--- src/rtl/seq_adder_n_if.sv ---
// Start/busy/done handshake and operand/result bus for seq_adder_n.
// The requester drives the master side; the adder implements the slave side.
interface seq_adder_n_if #(
   parameter int WIDTH = 8
);
   logic             start;
   logic [WIDTH-1:0] a;
   logic [WIDTH-1:0] b;
   logic             cin;
   logic             sub;
   logic             busy;
   logic             done;
   logic [WIDTH-1:0] sum;
   logic             cout;
   logic             ovf;

   modport master (
      output start, a, b, cin, sub,
      input  busy, done, sum, cout, ovf
   );

   modport slave (
      input  start, a, b, cin, sub,
      output busy, done, sum, cout, ovf
   );
endinterface

--- src/rtl/seq_adder_n.sv ---
// Multi-cycle adder/subtractor: adds CHUNK bits per clock, LSB chunk first,
// with a start/busy/done handshake. WIDTH >= 2 and WIDTH % CHUNK == 0 are required.
module seq_adder_n #(
   parameter int WIDTH = 8,
   parameter int CHUNK = 1
) (
   input  logic         clk,
   input  logic         rst,
   seq_adder_n_if.slave bus
);
   localparam int N  = WIDTH / CHUNK;
   localparam int CW = (N > 1) ? $clog2(N) : 1;

   localparam logic [0:0] IDLE = 1'b0;
   localparam logic [0:0] RUN  = 1'b1;

   logic [0:0]       state;
   logic [CW-1:0]    cnt;
   logic [WIDTH-1:0] a_q;
   logic [WIDTH-1:0] b_q;
   logic             carry;
   logic [WIDTH-1:0] part;
   logic [WIDTH-1:0] sum_q;
   logic             cout_q;
   logic             ovf_q;
   logic             done_q;

   int               base;
   logic [CHUNK-1:0] a_ch;
   logic [CHUNK-1:0] b_ch;
   logic [CHUNK:0]   chunk_sum;
   logic [WIDTH-1:0] part_next;
   logic             last;

   always_comb begin
      // NOTE: every output of this block is assigned unconditionally first,
      // so no path can leave one holding its old value and infer a latch.
      base      = int'(cnt) * CHUNK;
      a_ch      = a_q[base +: CHUNK];
      b_ch      = b_q[base +: CHUNK];
      chunk_sum = {1'b0, a_ch} + {1'b0, b_ch} + (CHUNK + 1)'(carry);
      part_next = part;
      part_next[base +: CHUNK] = chunk_sum[CHUNK-1:0];
      last      = (cnt == CW'(N - 1));
   end

   // b is stored already inverted for subtract, and the borrow-in becomes
   // an inverted carry-in, so RUN only ever performs an addition.
   always_ff @(posedge clk) begin
      // NOTE: non-blocking assignments here so every register samples the
      // pre-edge values regardless of statement order.
      if (rst) begin
         state  <= IDLE;
         cnt    <= '0;
         a_q    <= '0;
         b_q    <= '0;
         carry  <= 1'b0;
         part   <= '0;
         sum_q  <= '0;
         cout_q <= 1'b0;
         ovf_q  <= 1'b0;
         done_q <= 1'b0;
      end else begin
         done_q <= 1'b0;
         case (state)
            IDLE: begin
               if (bus.start) begin
                  a_q   <= bus.a;
                  b_q   <= bus.sub ? ~bus.b : bus.b;
                  carry <= bus.cin ^ bus.sub;
                  cnt   <= '0;
                  state <= RUN;
               end
            end
            RUN: begin
               part  <= part_next;
               carry <= chunk_sum[CHUNK];
               cnt   <= cnt + CW'(1);
               if (last) begin
                  state  <= IDLE;
                  sum_q  <= part_next;
                  cout_q <= chunk_sum[CHUNK];
                  ovf_q  <= (a_q[WIDTH-1] == b_q[WIDTH-1]) &&
                            (part_next[WIDTH-1] != a_q[WIDTH-1]);
                  done_q <= 1'b1;
               end
            end
            default: state <= IDLE;
         endcase
      end
   end

   assign bus.busy = (state == RUN);
   assign bus.done = done_q;
   assign bus.sum  = sum_q;
   assign bus.cout = cout_q;
   assign bus.ovf  = ovf_q;
endmodule

--- src/flat_wrapper.sv ---
// flat-port wrapper written by rule: the top's interface ports become plain ports
module seq_adder_n_flat 
#(
   parameter int WIDTH = 8,
   parameter int CHUNK = 1
)
  (clk, rst, bus_start, bus_a, bus_b, bus_cin, bus_sub, bus_busy, bus_done, bus_sum, bus_cout, bus_ovf);
  seq_adder_n_if #(.WIDTH(WIDTH)) bus_i ();
  input  logic clk;
  input  logic rst;
  input wire logic [$bits(bus_i.start)-1:0] bus_start;
  input wire logic [$bits(bus_i.a)-1:0] bus_a;
  input wire logic [$bits(bus_i.b)-1:0] bus_b;
  input wire logic [$bits(bus_i.cin)-1:0] bus_cin;
  input wire logic [$bits(bus_i.sub)-1:0] bus_sub;
  output wire logic [$bits(bus_i.busy)-1:0] bus_busy;
  output wire logic [$bits(bus_i.done)-1:0] bus_done;
  output wire logic [$bits(bus_i.sum)-1:0] bus_sum;
  output wire logic [$bits(bus_i.cout)-1:0] bus_cout;
  output wire logic [$bits(bus_i.ovf)-1:0] bus_ovf;
  assign bus_i.start = bus_start;
  assign bus_i.a = bus_a;
  assign bus_i.b = bus_b;
  assign bus_i.cin = bus_cin;
  assign bus_i.sub = bus_sub;
  assign bus_busy = bus_i.busy;
  assign bus_done = bus_i.done;
  assign bus_sum = bus_i.sum;
  assign bus_cout = bus_i.cout;
  assign bus_ovf = bus_i.ovf;
  seq_adder_n #(.WIDTH(WIDTH), .CHUNK(CHUNK)) u_core (.clk(clk), .rst(rst), .bus(bus_i));
endmodule
--- config.mk ---
export PLATFORM = ihp-sg13g2
export DESIGN_NAME = seq_adder_n_flat
export DESIGN_NICKNAME = d
export VERILOG_FILES = /design/src/rtl/seq_adder_n_if.sv /design/src/rtl/seq_adder_n.sv /design/src/flat_wrapper.sv
export SDC_FILE = /design/constraint.sdc
export NUM_CORES = 1
export LEC_CHECK = 0
export ABC_AREA = 1
export BUFFER_PORTS_ARGS = -buffer_cell sg13g2_buf_2
export CELL_PAD_IN_SITES_DETAIL_PLACEMENT = 1
export CELL_PAD_IN_SITES_GLOBAL_PLACEMENT = 1
export CORE_MARGIN = 20
export CORE_UTILIZATION = 45
export CTS_CLUSTER_DIAMETER = 60
export DETAILED_ROUTE_END_ITERATION = 8
export PLACE_DENSITY_LB_ADDON = 0.1
export SYNTH_ARGS = -nofsm -noshare
export SYNTH_HDL_FRONTEND = slang
export SYNTH_SLANG_ARGS = --single-unit
export TNS_END_PERCENT = 10
--- constraint.sdc ---
create_clock -name clk -period 1.7 [get_ports clk]
set_input_delay 0.255 -clock clk [delete_from_list [all_inputs] [get_ports clk]]
set_output_delay 0.255 -clock clk [all_outputs]
set_load 0.02 [all_outputs]
==> out/qor.txt, run 1 <==
LAYOUT
--------------------------------------------------------------------------------------
Final cell count without fillers                                                   326
Diodes inserted                                                                      0
Final net count                                                                    349
Post-synthesis to final-layout area growth                                       18.3%
Fill cell count                                                                    560
Fraction of layout cells with a size suffix above 1                              22.7%
Final Util                                                                       56.6%

STA
--------------------------------------------------------------------------------------
Hold slack                                                                    0.179 ns
Final worst path period share                                                    89.2%
Relative slew slack                                                              88.2%
Number of pins with negative max-slew slack in the final report                      0
Min cycle time layout                                                          1.52 ns
TNS Setup                                                                         0 ns
Setup repair after global routing missed its margin                              false
Final hold violation count                                                           0
Peak Freq                                                                      659 MHz
Transition time at the pin with the least slew margin                         0.297 ns
Final worst-path setup slack                                                  0.183 ns
Number of max-fanout violations in the final report                                  0
Total of endpoints with negative setup slack in the final report                     0
Max Clock Skew                                                              0.00399 ns

PWR
--------------------------------------------------------------------------------------
Leakage component of the power                                                  203 nW
Power per cell area                                                        429 mW/mm^2
Maximum VDD drop                                                             0.00403 V

WORST SETUP PATH
--------------------------------------------------------------------------------------
Worst reg2reg startpoint                                                  u_core.cnt[2]
Critical path data arrival time                                                1.62 ns
Worst flop-to-flop path endpoint                                          u_core.bus.sum[1]
Required time of the critical path                                             1.80 ns
Type of origin of the critical path                                          flip-flop
Setup slack, reg-to-reg                                                        0.18 ns
Number of cell instances on the worst register-to-register path                     13
Kind of critical path                                                     flip-flop to flip-flop
CP Capture Type                                                              flip-flop
CP max FO                                                                            8

LOGIC SYNTHESIS
--------------------------------------------------------------------------------------
Cell area after synthesis                                                 0.00379 mm^2
Most common library cells after synthesis                                 sg13g2_dfrbpq_1 (40), sg13g2_o21ai_1 (39), sg13g2_a21oi_1 (30), sg13g2_nand2_1 (30), sg13g2_inv_1 (24)
Post-synth top area share                                                        51.7%
Synthesized netlist cell count                                                     242
Mean cell area of the mapped netlist                                         15.7 um^2
Cell variety after synth                                                            23
Synth area leaders                                                        sg13g2_dfrbpq_1 (52%), sg13g2_o21ai_1 (9.3%), sg13g2_a21oi_1 (7.2%), sg13g2_nand2_1 (5.7%), sg13g2_nand2_2 (4.0%)
Synthesis-stage register bit count                                                  40
Synth Flop Type                                                           sg13g2_dfrbpq_1
Total of warnings raised by yosys                                                    1
Dominant cell type by area after synthesis                                sg13g2_dfrbpq_1
Cell with the most instances after synthesis                              sg13g2_dfrbpq_1
Sequential fraction of the synthesis area                                        51.7%

PLACE
--------------------------------------------------------------------------------------
Weighted congestion reported at the end of routability-driven placement          0.489
Placed insts                                                                       317
Post-DP HPWL                                                                   5.90 mm
Worst Setup Slack post-DPL                                                    0.187 ns
Number of port buffers                                                              32

JOB
--------------------------------------------------------------------------------------
Reported max-cap violation count                                                     0

GRT
--------------------------------------------------------------------------------------
Maximum number of pins on one net before global-route repair                         9
Wire length of the first global-routing pass                                   11.4 mm
Aggregate global-route resource usage                                            6.00%
Final global-route overflow total                                                    0
Initial antenna violation count                                                      0
Vias in the first global route                                                    1831

FLOORPLANNING
--------------------------------------------------------------------------------------
Number of well taps                                                                  0
Overall die area                                                           0.0174 mm^2
Starting density of the core                                                     47.8%
Number of top-level pins                                                            33
Core Footprint                                                            0.00793 mm^2
Horizontal die dimension                                                        132 um
DIE HEIGHT                                                                      132 um
Count of standard-cell rows                                                         23

CLOCK NETWORK
--------------------------------------------------------------------------------------
# clock sinks                                                                       40
Clock network latency to the later pin of the worst-skew pair                  0.23 ns
Hold-fix buffers, CTS                                                                0
H-Tree Depth                                                                         3
CTS buffer count                                                                     9
Clock-pin slew on the worst setup and hold paths                               0.04 ns
CTS Root Buffer Type                                                      sg13g2_buf_4
Resize count post-CTS                                                                0
Clock tree from TritonCTS                                                        built
Maximum clock insertion buffer count                                                 2
Number of buffers inserted by post-CTS setup repair                                  0

DETAILED ROUTING
--------------------------------------------------------------------------------------
Metal2 Wirelength                                                              4.00 mm
Detailed-route DRC error count                                                       0
Metal4 WL                                                                       156 um
Final ANT Viol Nets                                                                  0
Average detailed-routed wire length per instance                               22.4 um
Initial DRT Pass Iterations                                                          5
Overall routed net length                                                      7.30 mm
DR vias/cell                                                                      5.43
Via count                                                                         1769
First-iteration detailed-routing DRC count                                          68
Routed length on Metal3                                                        3.10 mm

HOLD PATH
--------------------------------------------------------------------------------------
Startpoint of the worst hold path                                                  rst
Worst Hold Endpoint                                                       u_core.cnt[1]
Worst Hold Path Cells                                                                2
Class of the most critical hold timing path                               input pin to flip-flop

OUTCOME
--------------------------------------------------------------------------------------
Result of the run                                                            completed

==> final cells by class <==
| type | count | area (um^2) | share of cell area, % |
|---|---|---|---|
| sequential | 40 | 1960 | 43.7 |
| timing repair buffer | 46 | 392 | 8.74 |
| multi-input combinational | 163 | 1550 | 34.5 |
| clock buffer | 9 | 131 | 2.91 |
| tie | 40 | 290 | 6.47 |
| inverter | 28 | 167 | 3.72 |
==> critical path, stage by stage (launching register included) <==
cell and delay [ns]:
sg13g2_dfrbpq_1 0.30, sg13g2_buf_1 0.16, sg13g2_inv_4 0.06, sg13g2_nor3_2 0.16
sg13g2_nand2_1 0.08, sg13g2_nand2_1 0.05, sg13g2_nor2_1 0.04, sg13g2_nand2_1 0.07
sg13g2_nand3_1 0.13, sg13g2_nand2_2 0.08, sg13g2_inv_4 0.06, sg13g2_nand2_2 0.03
sg13g2_o21ai_1 0.08, sg13g2_o21ai_1 0.09
==> report_power, final <==
part           switching, W  internal [W]  total, W
Sequential        0.0000244       0.00133   0.00135
Clock              0.000206      0.000194  0.000400
Combinational      0.000112     0.0000612  0.000174
Total              0.000342       0.00158   0.00193
==> layer usage <==
| layer | share of wire, % | track usage (%) |
|---|---|---|
| Metal2 | 55 | 15.6 |
| Metal3 | 43 | 9.22 |
| Metal4 | 2.1 | 0 |
| Metal5 | 0.53 | 0 |
==> layout by cell type, fill, tap and decap left out <==
cell	n
sg13g2_dfrbpq_1	40
sg13g2_tiehi	40
sg13g2_o21ai_1	39
sg13g2_buf_2	32
sg13g2_a21oi_1	30
sg13g2_nand2_1	30
sg13g2_inv_1	24
sg13g2_nand2_2	14
sg13g2_buf_1	14
sg13g2_nand3_1	10
sg13g2_nor2_1	9
sg13g2_buf_4	9
sg13g2_xnor2_1	8
sg13g2_nor2_2	7
sg13g2_nor3_2	3
sg13g2_a21oi_2	3
sg13g2_inv_4	2
sg13g2_inv_2	2
sg13g2_nor2b_2	2
sg13g2_nand2b_1	2
sg13g2_nor2b_1	2
sg13g2_a221oi_1	2
sg13g2_or2_1	1
sg13g2_nor3_1	1
==> cells by family (layout without fill, tap and decap cells) <==
family	Yosys count	after routing	share of synthesized area, %
flops	40	40	51.7
other cells	1	40	0.191
simple gates	81	81	19.3
xor+xnor	8	8	3.06
buf+inv	38	83	7.32
compound gates	74	74	18.4
==> worst max path at each step <==
stage	start	endpoint	depth (start not counted)
4_1_cts	u_core.cnt[2]	u_core.bus.sum[1]	13
6_report	u_core.cnt[2]	u_core.bus.sum[1]	13
2_1_floorplan	u_core.cnt[0]	u_core.part[1]	13
5_1_grt	u_core.cnt[2]	u_core.bus.sum[1]	13
3_3_place_gp	u_core.cnt[2]	u_core.bus.sum[1]	13
3_5_place_dp	u_core.cnt[2]	u_core.bus.sum[1]	13
==> registers in the layout (all words and copies together) (netlist names) <==
register,cells
u_core.bus.sum,8
u_core.bus.cout,1
u_core.cnt,3
u_core.carry,1
u_core.bus.done,1
u_core.bus.busy,1
u_core.bus.ovf,1
u_core.a_q,8
u_core.part,8
u_core.b_q,8
==> through the flow <==
stage | area, um^2 | total power, W
after floorplan | 4070 | 0.00148
after global placement | 4350 | 0.00153
after detailed placement | 4350 | 0.00154
after CTS | 4490 | 0.00194
after global routing | 4490 | 0.00200
final | 4490 | 0.00193
Note: power is estimated with default switching activity, not from simulation.
==> run 2, diff against run 1 <==
--- a/config.mk
+++ b/config.mk
@@ -9,6 +9,7 @@
 export BUFFER_PORTS_ARGS = -buffer_cell sg13g2_buf_2
 export CELL_PAD_IN_SITES_DETAIL_PLACEMENT = 1
 export CELL_PAD_IN_SITES_GLOBAL_PLACEMENT = 1
+export CORE_ASPECT_RATIO = 1.25
 export CORE_MARGIN = 20
 export CORE_UTILIZATION = 45
 export CTS_CLUSTER_DIAMETER = 60
==> constraint.sdc (replaced) <==
create_clock -name clk -period 1.4 [get_ports clk]
set_input_delay 0.21 -clock clk [delete_from_list [all_inputs] [get_ports clk]]
set_output_delay 0.21 -clock clk [all_outputs]
set_load 0.02 [all_outputs]
==> run 2 against run 1 <==
Clock skew down 0.00081 ns. Count of clock-buffer cells in the layout unchanged. Die area is 0.26% higher. Sequential cell count stayed put. Fmax grew 19%. Non-clock buffer count rose by 21. Wire length decreased by 0.37%. Utilization up 2.2 points. Combinational power up 33%. Global-route usage about the same. Clock power rose by 19%. Via count fell by 0.11%. Critical path type unchanged.
==> out/qor.txt, run 2 (synthesis gave the netlist of run 1 again) <==
LAYOUT
--------------------------------------------------------------------------------------
Diodes inserted                                                                      0
Post-synthesis to final-layout area growth                                       24.3%
Leading cell type in the layout, fill and taps excluded                   sg13g2_tiehi
Fraction of layout cells with a size suffix above 1                              24.8%
Fill cell count                                                                    571
Final net count                                                                    370
Top library cells by usage in the layout, fill and taps aside             sg13g2_tiehi (40), sg13g2_o21ai_1 (39), sg13g2_dfrbpq_1 (38)

DETAILED ROUTING
--------------------------------------------------------------------------------------
First-iteration detailed-routing DRC count                                          78
Initial DRT Pass Iterations                                                          4
DR vias/cell                                                                      5.09
Routed length on Metal3                                                        2.83 mm
Overall routed net length                                                      7.27 mm
Detailed-route DRC error count                                                       0
Average detailed-routed wire length per instance                               20.9 um
Final ANT Viol Nets                                                                  0
Via count                                                                         1767
Metal4 WL                                                                       113 um
Metal2 Wirelength                                                              4.33 mm

PWR
--------------------------------------------------------------------------------------
Sequential power share                                                           69.9%
Power per cell area                                                        499 mW/mm^2
Switching power as a share of total power                                        17.5%
Internal power                                                               0.00194 W
NetSw                                                                       0.000410 W
Maximum VDD drop                                                             0.00921 V
Share of total power in the clock network                                        20.2%
Power, Total                                                                 0.00235 W
Comb power frac                                                                   9.9%
Leakage component of the power                                                  197 nW

FLOORPLANNING
--------------------------------------------------------------------------------------
Overall die area                                                           0.0174 mm^2
Number of well taps                                                                  0
Horizontal die dimension                                                        122 um
Number of top-level pins                                                            33
Count of standard-cell rows                                                         26
Starting density of the core                                                     47.3%
Core Footprint                                                            0.00802 mm^2
DIE HEIGHT                                                                      143 um

WORST SETUP PATH
--------------------------------------------------------------------------------------
CP Capture Type                                                              flip-flop
Required time of the critical path                                             1.50 ns
Critical path data arrival time                                                1.38 ns
CP max FO                                                                            7
Type of origin of the critical path                                          flip-flop
Kind of critical path                                                     flip-flop to flip-flop

GRT
--------------------------------------------------------------------------------------
Final global-route overflow total                                                    0
Wire length of the first global-routing pass                                   11.3 mm
Aggregate global-route resource usage                                            5.97%
Initial antenna violation count                                                      0
Maximum number of pins on one net before global-route repair                         9
Vias in the first global route                                                    1898

CLOCK NETWORK
--------------------------------------------------------------------------------------
CTS Root Buffer Type                                                      sg13g2_buf_4
Hold-fix buffers, CTS                                                                0
CTS buffer count                                                                     9
Clock-pin slew on the worst setup and hold paths                               0.04 ns
Clock network latency to the later pin of the worst-skew pair                  0.23 ns
H-Tree Depth                                                                         3
# clock sinks                                                                       40
Clock tree from TritonCTS                                                        built
Maximum clock insertion buffer count                                                 2

PLACE
--------------------------------------------------------------------------------------
Number of port buffers                                                              32
Post-DP HPWL                                                                   5.79 mm
Weighted congestion reported at the end of routability-driven placement          0.486
Worst Setup Slack post-DPL                                                   0.0700 ns

STA
--------------------------------------------------------------------------------------
Peak Freq                                                                      782 MHz
Number of pins with negative max-slew slack in the final report                      0
Max Clock Skew                                                              0.00318 ns
Transition time at the pin with the least slew margin                         0.290 ns
Number of max-fanout violations in the final report                                  0
Relative slew slack                                                              88.4%
Final hold violation count                                                           0
Total of endpoints with negative setup slack in the final report                     0
Final worst path period share                                                    91.3%
Final worst-path setup slack                                                  0.122 ns
Min cycle time layout                                                          1.28 ns
TNS Setup                                                                         0 ns

HOLD PATH
--------------------------------------------------------------------------------------
Class of the most critical hold timing path                               input pin to flip-flop

OUTCOME
--------------------------------------------------------------------------------------
Result of the run                                                            completed

JOB
--------------------------------------------------------------------------------------
Reported max-cap violation count                                                     0

-- run 2: cell types whose count changed in the layout (fill, tap and decap cells not counted), sizes merged --
cell	before	now
buf	55	76
-- run 2: worst paths after layout --
path / to / slack [ns] / from / cells past startpoint
setup / recovery: u_core.bus.sum[3] / 0.12 / u_core.cnt[1] / 12
hold / removal: u_core.a_q[6] / 0.15 / bus_a[6] / 3
setup reg to reg: u_core.bus.sum[3] / 0.12 / u_core.cnt[1] / 12
hold reg to reg: u_core.bus.sum[6] / 0.29 / u_core.bus.sum[6] / 2
-- run 2: metrics by stage --
stage	instance area, um^2	util [%]	cells	hold WS [ns]
3_5_place_dp	4490	56.0	333	0.280
4_1_cts	4620	57.7	342	0.132
5_1_grt	4710	58.7	347	0.129
3_3_place_gp	4490	56.0	333	0.276
6_report	4710	58.7	347	0.145
2_1_floorplan	4070	-	281	0.266
-- run 2: final cells by class --
| cell class | instances | area [um^2] | area share, % |
|---|---|---|---|
| sequential | 40 | 1960 | 41.7 |
| multi-input combinational | 163 | 1560 | 33.1 |
| timing repair buffer | 67 | 599 | 12.7 |
| tie | 40 | 290 | 6.16 |
| inverter | 28 | 167 | 3.54 |
| clock buffer | 9 | 131 | 2.77 |
-- run 2: repair_timing --
action / 4_1_cts / 5_1_grt
endpoints found under the setup margin: 0 / 18
resized for setup: 0 / 9
endpoints found under the hold margin: 0 / 0
setup buffers: 0 / 5
-- run 2: power groups by stage --
stage	clock network (W)	logic, W	registers (W)
global placement	0	0.000215	0.00166
floorplan	0	0.000146	0.00165
finish	0.000475	0.000232	0.00164
detailed placement	0	0.000221	0.00166
CTS	0.000496	0.000223	0.00164
global route	0.000536	0.000261	0.00164
-- run 2: metal layers --
layer   up-vias  GRT usage, %  part of all wire [%]
Metal2      750          16.1                    59
Metal5        -             0                     0
Metal1     1001             -                     -
Metal4        0             0                   1.6
Metal3       16          8.63                    39
-- run 2: critical path, stage by stage (launching register included) --
cell and delay [ns]:
sg13g2_dfrbpq_2 0.22, sg13g2_buf_8 0.09, sg13g2_nor3_2 0.15, sg13g2_nand2_2 0.08, sg13g2_nand2_2 0.04, sg13g2_nor2_2 0.05, sg13g2_nand3_1 0.06, sg13g2_nand3_1 0.13
sg13g2_nand2_2 0.07, sg13g2_inv_4 0.06, sg13g2_nand2_2 0.04, sg13g2_o21ai_1 0.07, sg13g2_o21ai_1 0.09
==> run 3, diff against run 2 <==
--- a/config.mk
+++ b/config.mk
@@ -15,6 +15,7 @@
 export CTS_CLUSTER_DIAMETER = 60
 export DETAILED_ROUTE_END_ITERATION = 8
 export PLACE_DENSITY_LB_ADDON = 0.1
+export RECOVER_POWER = 25
 export SYNTH_ARGS = -nofsm -noshare
 export SYNTH_HDL_FRONTEND = slang
 export SYNTH_SLANG_ARGS = --single-unit
==> run 3 against run 2 <==
Clock skew is essentially flat. Sequential cell count did not move. Clock power is essentially flat. Die area stayed put. Sequential share of layout area grew 0.18 points. Global-route usage did not move. Non-clock buffer count is the same. Combinational power is essentially flat. Count of clock-buffer cells in the layout unchanged. Final area is 0.42% lower. Total power about the same. Worst setup slack about the same. Largest power group unchanged.
==> out/qor.txt, run 3 (synthesis gave the netlist of run 1 again) <==
STA
--------------------------------------------------------------------------------------
Final worst path period share                                                    91.3%
Final worst-path setup slack                                                  0.122 ns
Total of endpoints with negative setup slack in the final report                     0
TNS Setup                                                                         0 ns
Transition time at the pin with the least slew margin                         0.284 ns
Final hold violation count                                                           0
Relative slew slack                                                              88.7%
Max Clock Skew                                                              0.00318 ns
Peak Freq                                                                      782 MHz
Min cycle time layout                                                          1.28 ns
Number of pins with negative max-slew slack in the final report                      0
Number of max-fanout violations in the final report                                  0

PLACE
--------------------------------------------------------------------------------------
Number of port buffers                                                              32
Worst Setup Slack post-DPL                                                   0.0700 ns
Post-DP Area                                                              0.00449 mm^2
Weighted congestion reported at the end of routability-driven placement          0.486
Post-DP HPWL                                                                   5.79 mm

WORST SETUP PATH
--------------------------------------------------------------------------------------
Worst flop-to-flop path endpoint                                          u_core.bus.sum[3]
Kind of critical path                                                     flip-flop to flip-flop
Slowest stage delay, CP                                                        0.22 ns
CP Capture Type                                                              flip-flop
Cell-by-cell trace of the critical path                                   buf_8 -> nor3_2 -> nand2_2 -> nand2_2 -> nor2_2 -> nand3_1 -> nand3_1 -> nand2_2 -> inv_4 -> nand2_2 -> o21ai_1 -> o21ai_1
Type of origin of the critical path                                          flip-flop
CP most frequent cell                                                     sg13g2_nand2_2
Required time of the critical path                                             1.50 ns
CP max FO                                                                            7
Worst reg2reg startpoint                                                  u_core.cnt[1]
Setup slack, reg-to-reg                                                        0.12 ns
Critical path data arrival time                                                1.38 ns
Cell class contributing the biggest share of worst-path delay             simple AND/OR/NAND/NOR gates
Critical Path Slowest Stage Cell                                          sg13g2_dfrbpq_2
Count of buffer and inverter cells on the critical path                              2
Count of cell instances traversed by the critical path                              12
Number of cell instances on the worst register-to-register path                     12

PWR
--------------------------------------------------------------------------------------
Maximum VDD drop                                                             0.00921 V
NetSw                                                                       0.000410 W
Comb power frac                                                                   9.9%
Leakage component of the power                                                  197 nW
Sequential power share                                                           69.9%
Power per cell area                                                        501 mW/mm^2
Power, Total                                                                 0.00235 W
Internal power                                                               0.00194 W
Switching power as a share of total power                                        17.5%
Share of total power in the clock network                                        20.2%

CLOCK NETWORK
--------------------------------------------------------------------------------------
Hold-fix buffers, CTS                                                                0
Clock network latency to the later pin of the worst-skew pair                  0.23 ns
Maximum clock insertion buffer count                                                 2
Clock tree from TritonCTS                                                        built
Clock-pin slew on the worst setup and hold paths                               0.04 ns
# clock sinks                                                                       40
H-Tree Depth                                                                         3
CTS buffer count                                                                     9
CTS Root Buffer Type                                                      sg13g2_buf_4

DETAILED ROUTING
--------------------------------------------------------------------------------------
DR vias/cell                                                                      5.13
Metal2 Wirelength                                                              4.33 mm
Metal4 WL                                                                       113 um
Routed length on Metal3                                                        2.84 mm
First-iteration detailed-routing DRC count                                          69
Detailed-route DRC error count                                                       0
Initial DRT Pass Iterations                                                          4
Overall routed net length                                                      7.28 mm
Final ANT Viol Nets                                                                  0
Via count                                                                         1779
Average detailed-routed wire length per instance                               21.0 um

HOLD PATH
--------------------------------------------------------------------------------------
Worst Hold Endpoint                                                       u_core.a_q[6]
Worst Hold Path Cells                                                                3
Startpoint of the worst hold path                                             bus_a[6]
Class of the most critical hold timing path                               input pin to flip-flop

LAYOUT
--------------------------------------------------------------------------------------
Top library cells by usage in the layout, fill and taps aside             sg13g2_buf_1 (40), sg13g2_tiehi (40), sg13g2_o21ai_1 (39)
Post-synthesis to final-layout area growth                                       23.7%
Fraction of layout cells with a size suffix above 1                              21.6%
Diodes inserted                                                                      0
Fill cell count                                                                    570
Finished layout cell area                                                 0.00469 mm^2
Final net count                                                                    370

OUTCOME
--------------------------------------------------------------------------------------
Result of the run                                                            completed

FLOORPLANNING
--------------------------------------------------------------------------------------
Overall die area                                                           0.0174 mm^2
Horizontal die dimension                                                        122 um
Number of top-level pins                                                            33
Starting density of the core                                                     47.3%
Count of standard-cell rows                                                         26
DIE HEIGHT                                                                      143 um
Number of well taps                                                                  0
Core Footprint                                                            0.00802 mm^2

GRT
--------------------------------------------------------------------------------------
Initial antenna violation count                                                      0
Wire length of the first global-routing pass                                   11.3 mm
Vias in the first global route                                                    1898
Maximum number of pins on one net before global-route repair                         9
Final global-route overflow total                                                    0
Aggregate global-route resource usage                                            5.97%

JOB
--------------------------------------------------------------------------------------
Reported max-cap violation count                                                     0

## run 3: metrics by stage
step,cells,hold slack [ns],util [%]
2_1_floorplan,281,0.266,-
3_3_place_gp,333,0.276,56.0
3_5_place_dp,333,0.280,56.0
4_1_cts,342,0.132,57.7
5_1_grt,347,0.129,58.5
6_report,347,0.145,58.5
## run 3: worst register-to-register path: stages, from the launching register on
cell             delay, ns
sg13g2_dfrbpq_2       0.22
sg13g2_buf_8          0.09
sg13g2_nor3_2         0.15
sg13g2_nand2_2        0.08
sg13g2_nand2_2        0.04
sg13g2_nor2_2         0.05
sg13g2_nand3_1        0.06
sg13g2_nand3_1        0.13
sg13g2_nand2_2        0.07
sg13g2_inv_4          0.06
sg13g2_nand2_2        0.04
sg13g2_o21ai_1        0.07
sg13g2_o21ai_1        0.09
## run 3: worst max-delay path by stage
stage,from,to,slack [ns]
2_1_floorplan,u_core.cnt[0],u_core.part[1],0.21
3_3_place_gp,u_core.cnt[1],u_core.part[7],0.12
3_5_place_dp,u_core.cnt[1],u_core.part[3],0.07
4_1_cts,u_core.cnt[1],u_core.bus.sum[3],0.04
5_1_grt,u_core.cnt[1],u_core.bus.sum[3],-0.01
6_report,u_core.cnt[1],u_core.bus.sum[3],0.12
## run 3: final cells by class
class | instances | area [um^2] | share of cell area (%)
sequential | 40 | 1960 | 41.9
clock buffer | 9 | 131 | 2.79
timing repair buffer | 67 | 579 | 12.3
tie | 40 | 290 | 6.19
inverter | 28 | 167 | 3.56
multi-input combinational | 163 | 1560 | 33.3
## run 3: power groups by stage
stage	logic, W	registers, W	clock network, W
finish	0.000231	0.00164	0.000475
global route	0.000261	0.00164	0.000536
CTS	0.000223	0.00164	0.000496
detailed placement	0.000221	0.00166	0
global placement	0.000215	0.00166	0
floorplan	0.000146	0.00165	0
## run 3: routing by layer
layer   vias up  part of all wire, %  track usage (%)
Metal5        -                    0                0
Metal4        0                  1.6                0
Metal3       17                   39             8.63
Metal2      762                   59             16.1
Metal1     1000                    -                -
## run 3: timing repair
item                                   CTS  global route
endpoints found under the hold margin    0             0
setup buffers                            0             5
gates resized for setup                  0             9
setup endpoints to repair                0            18
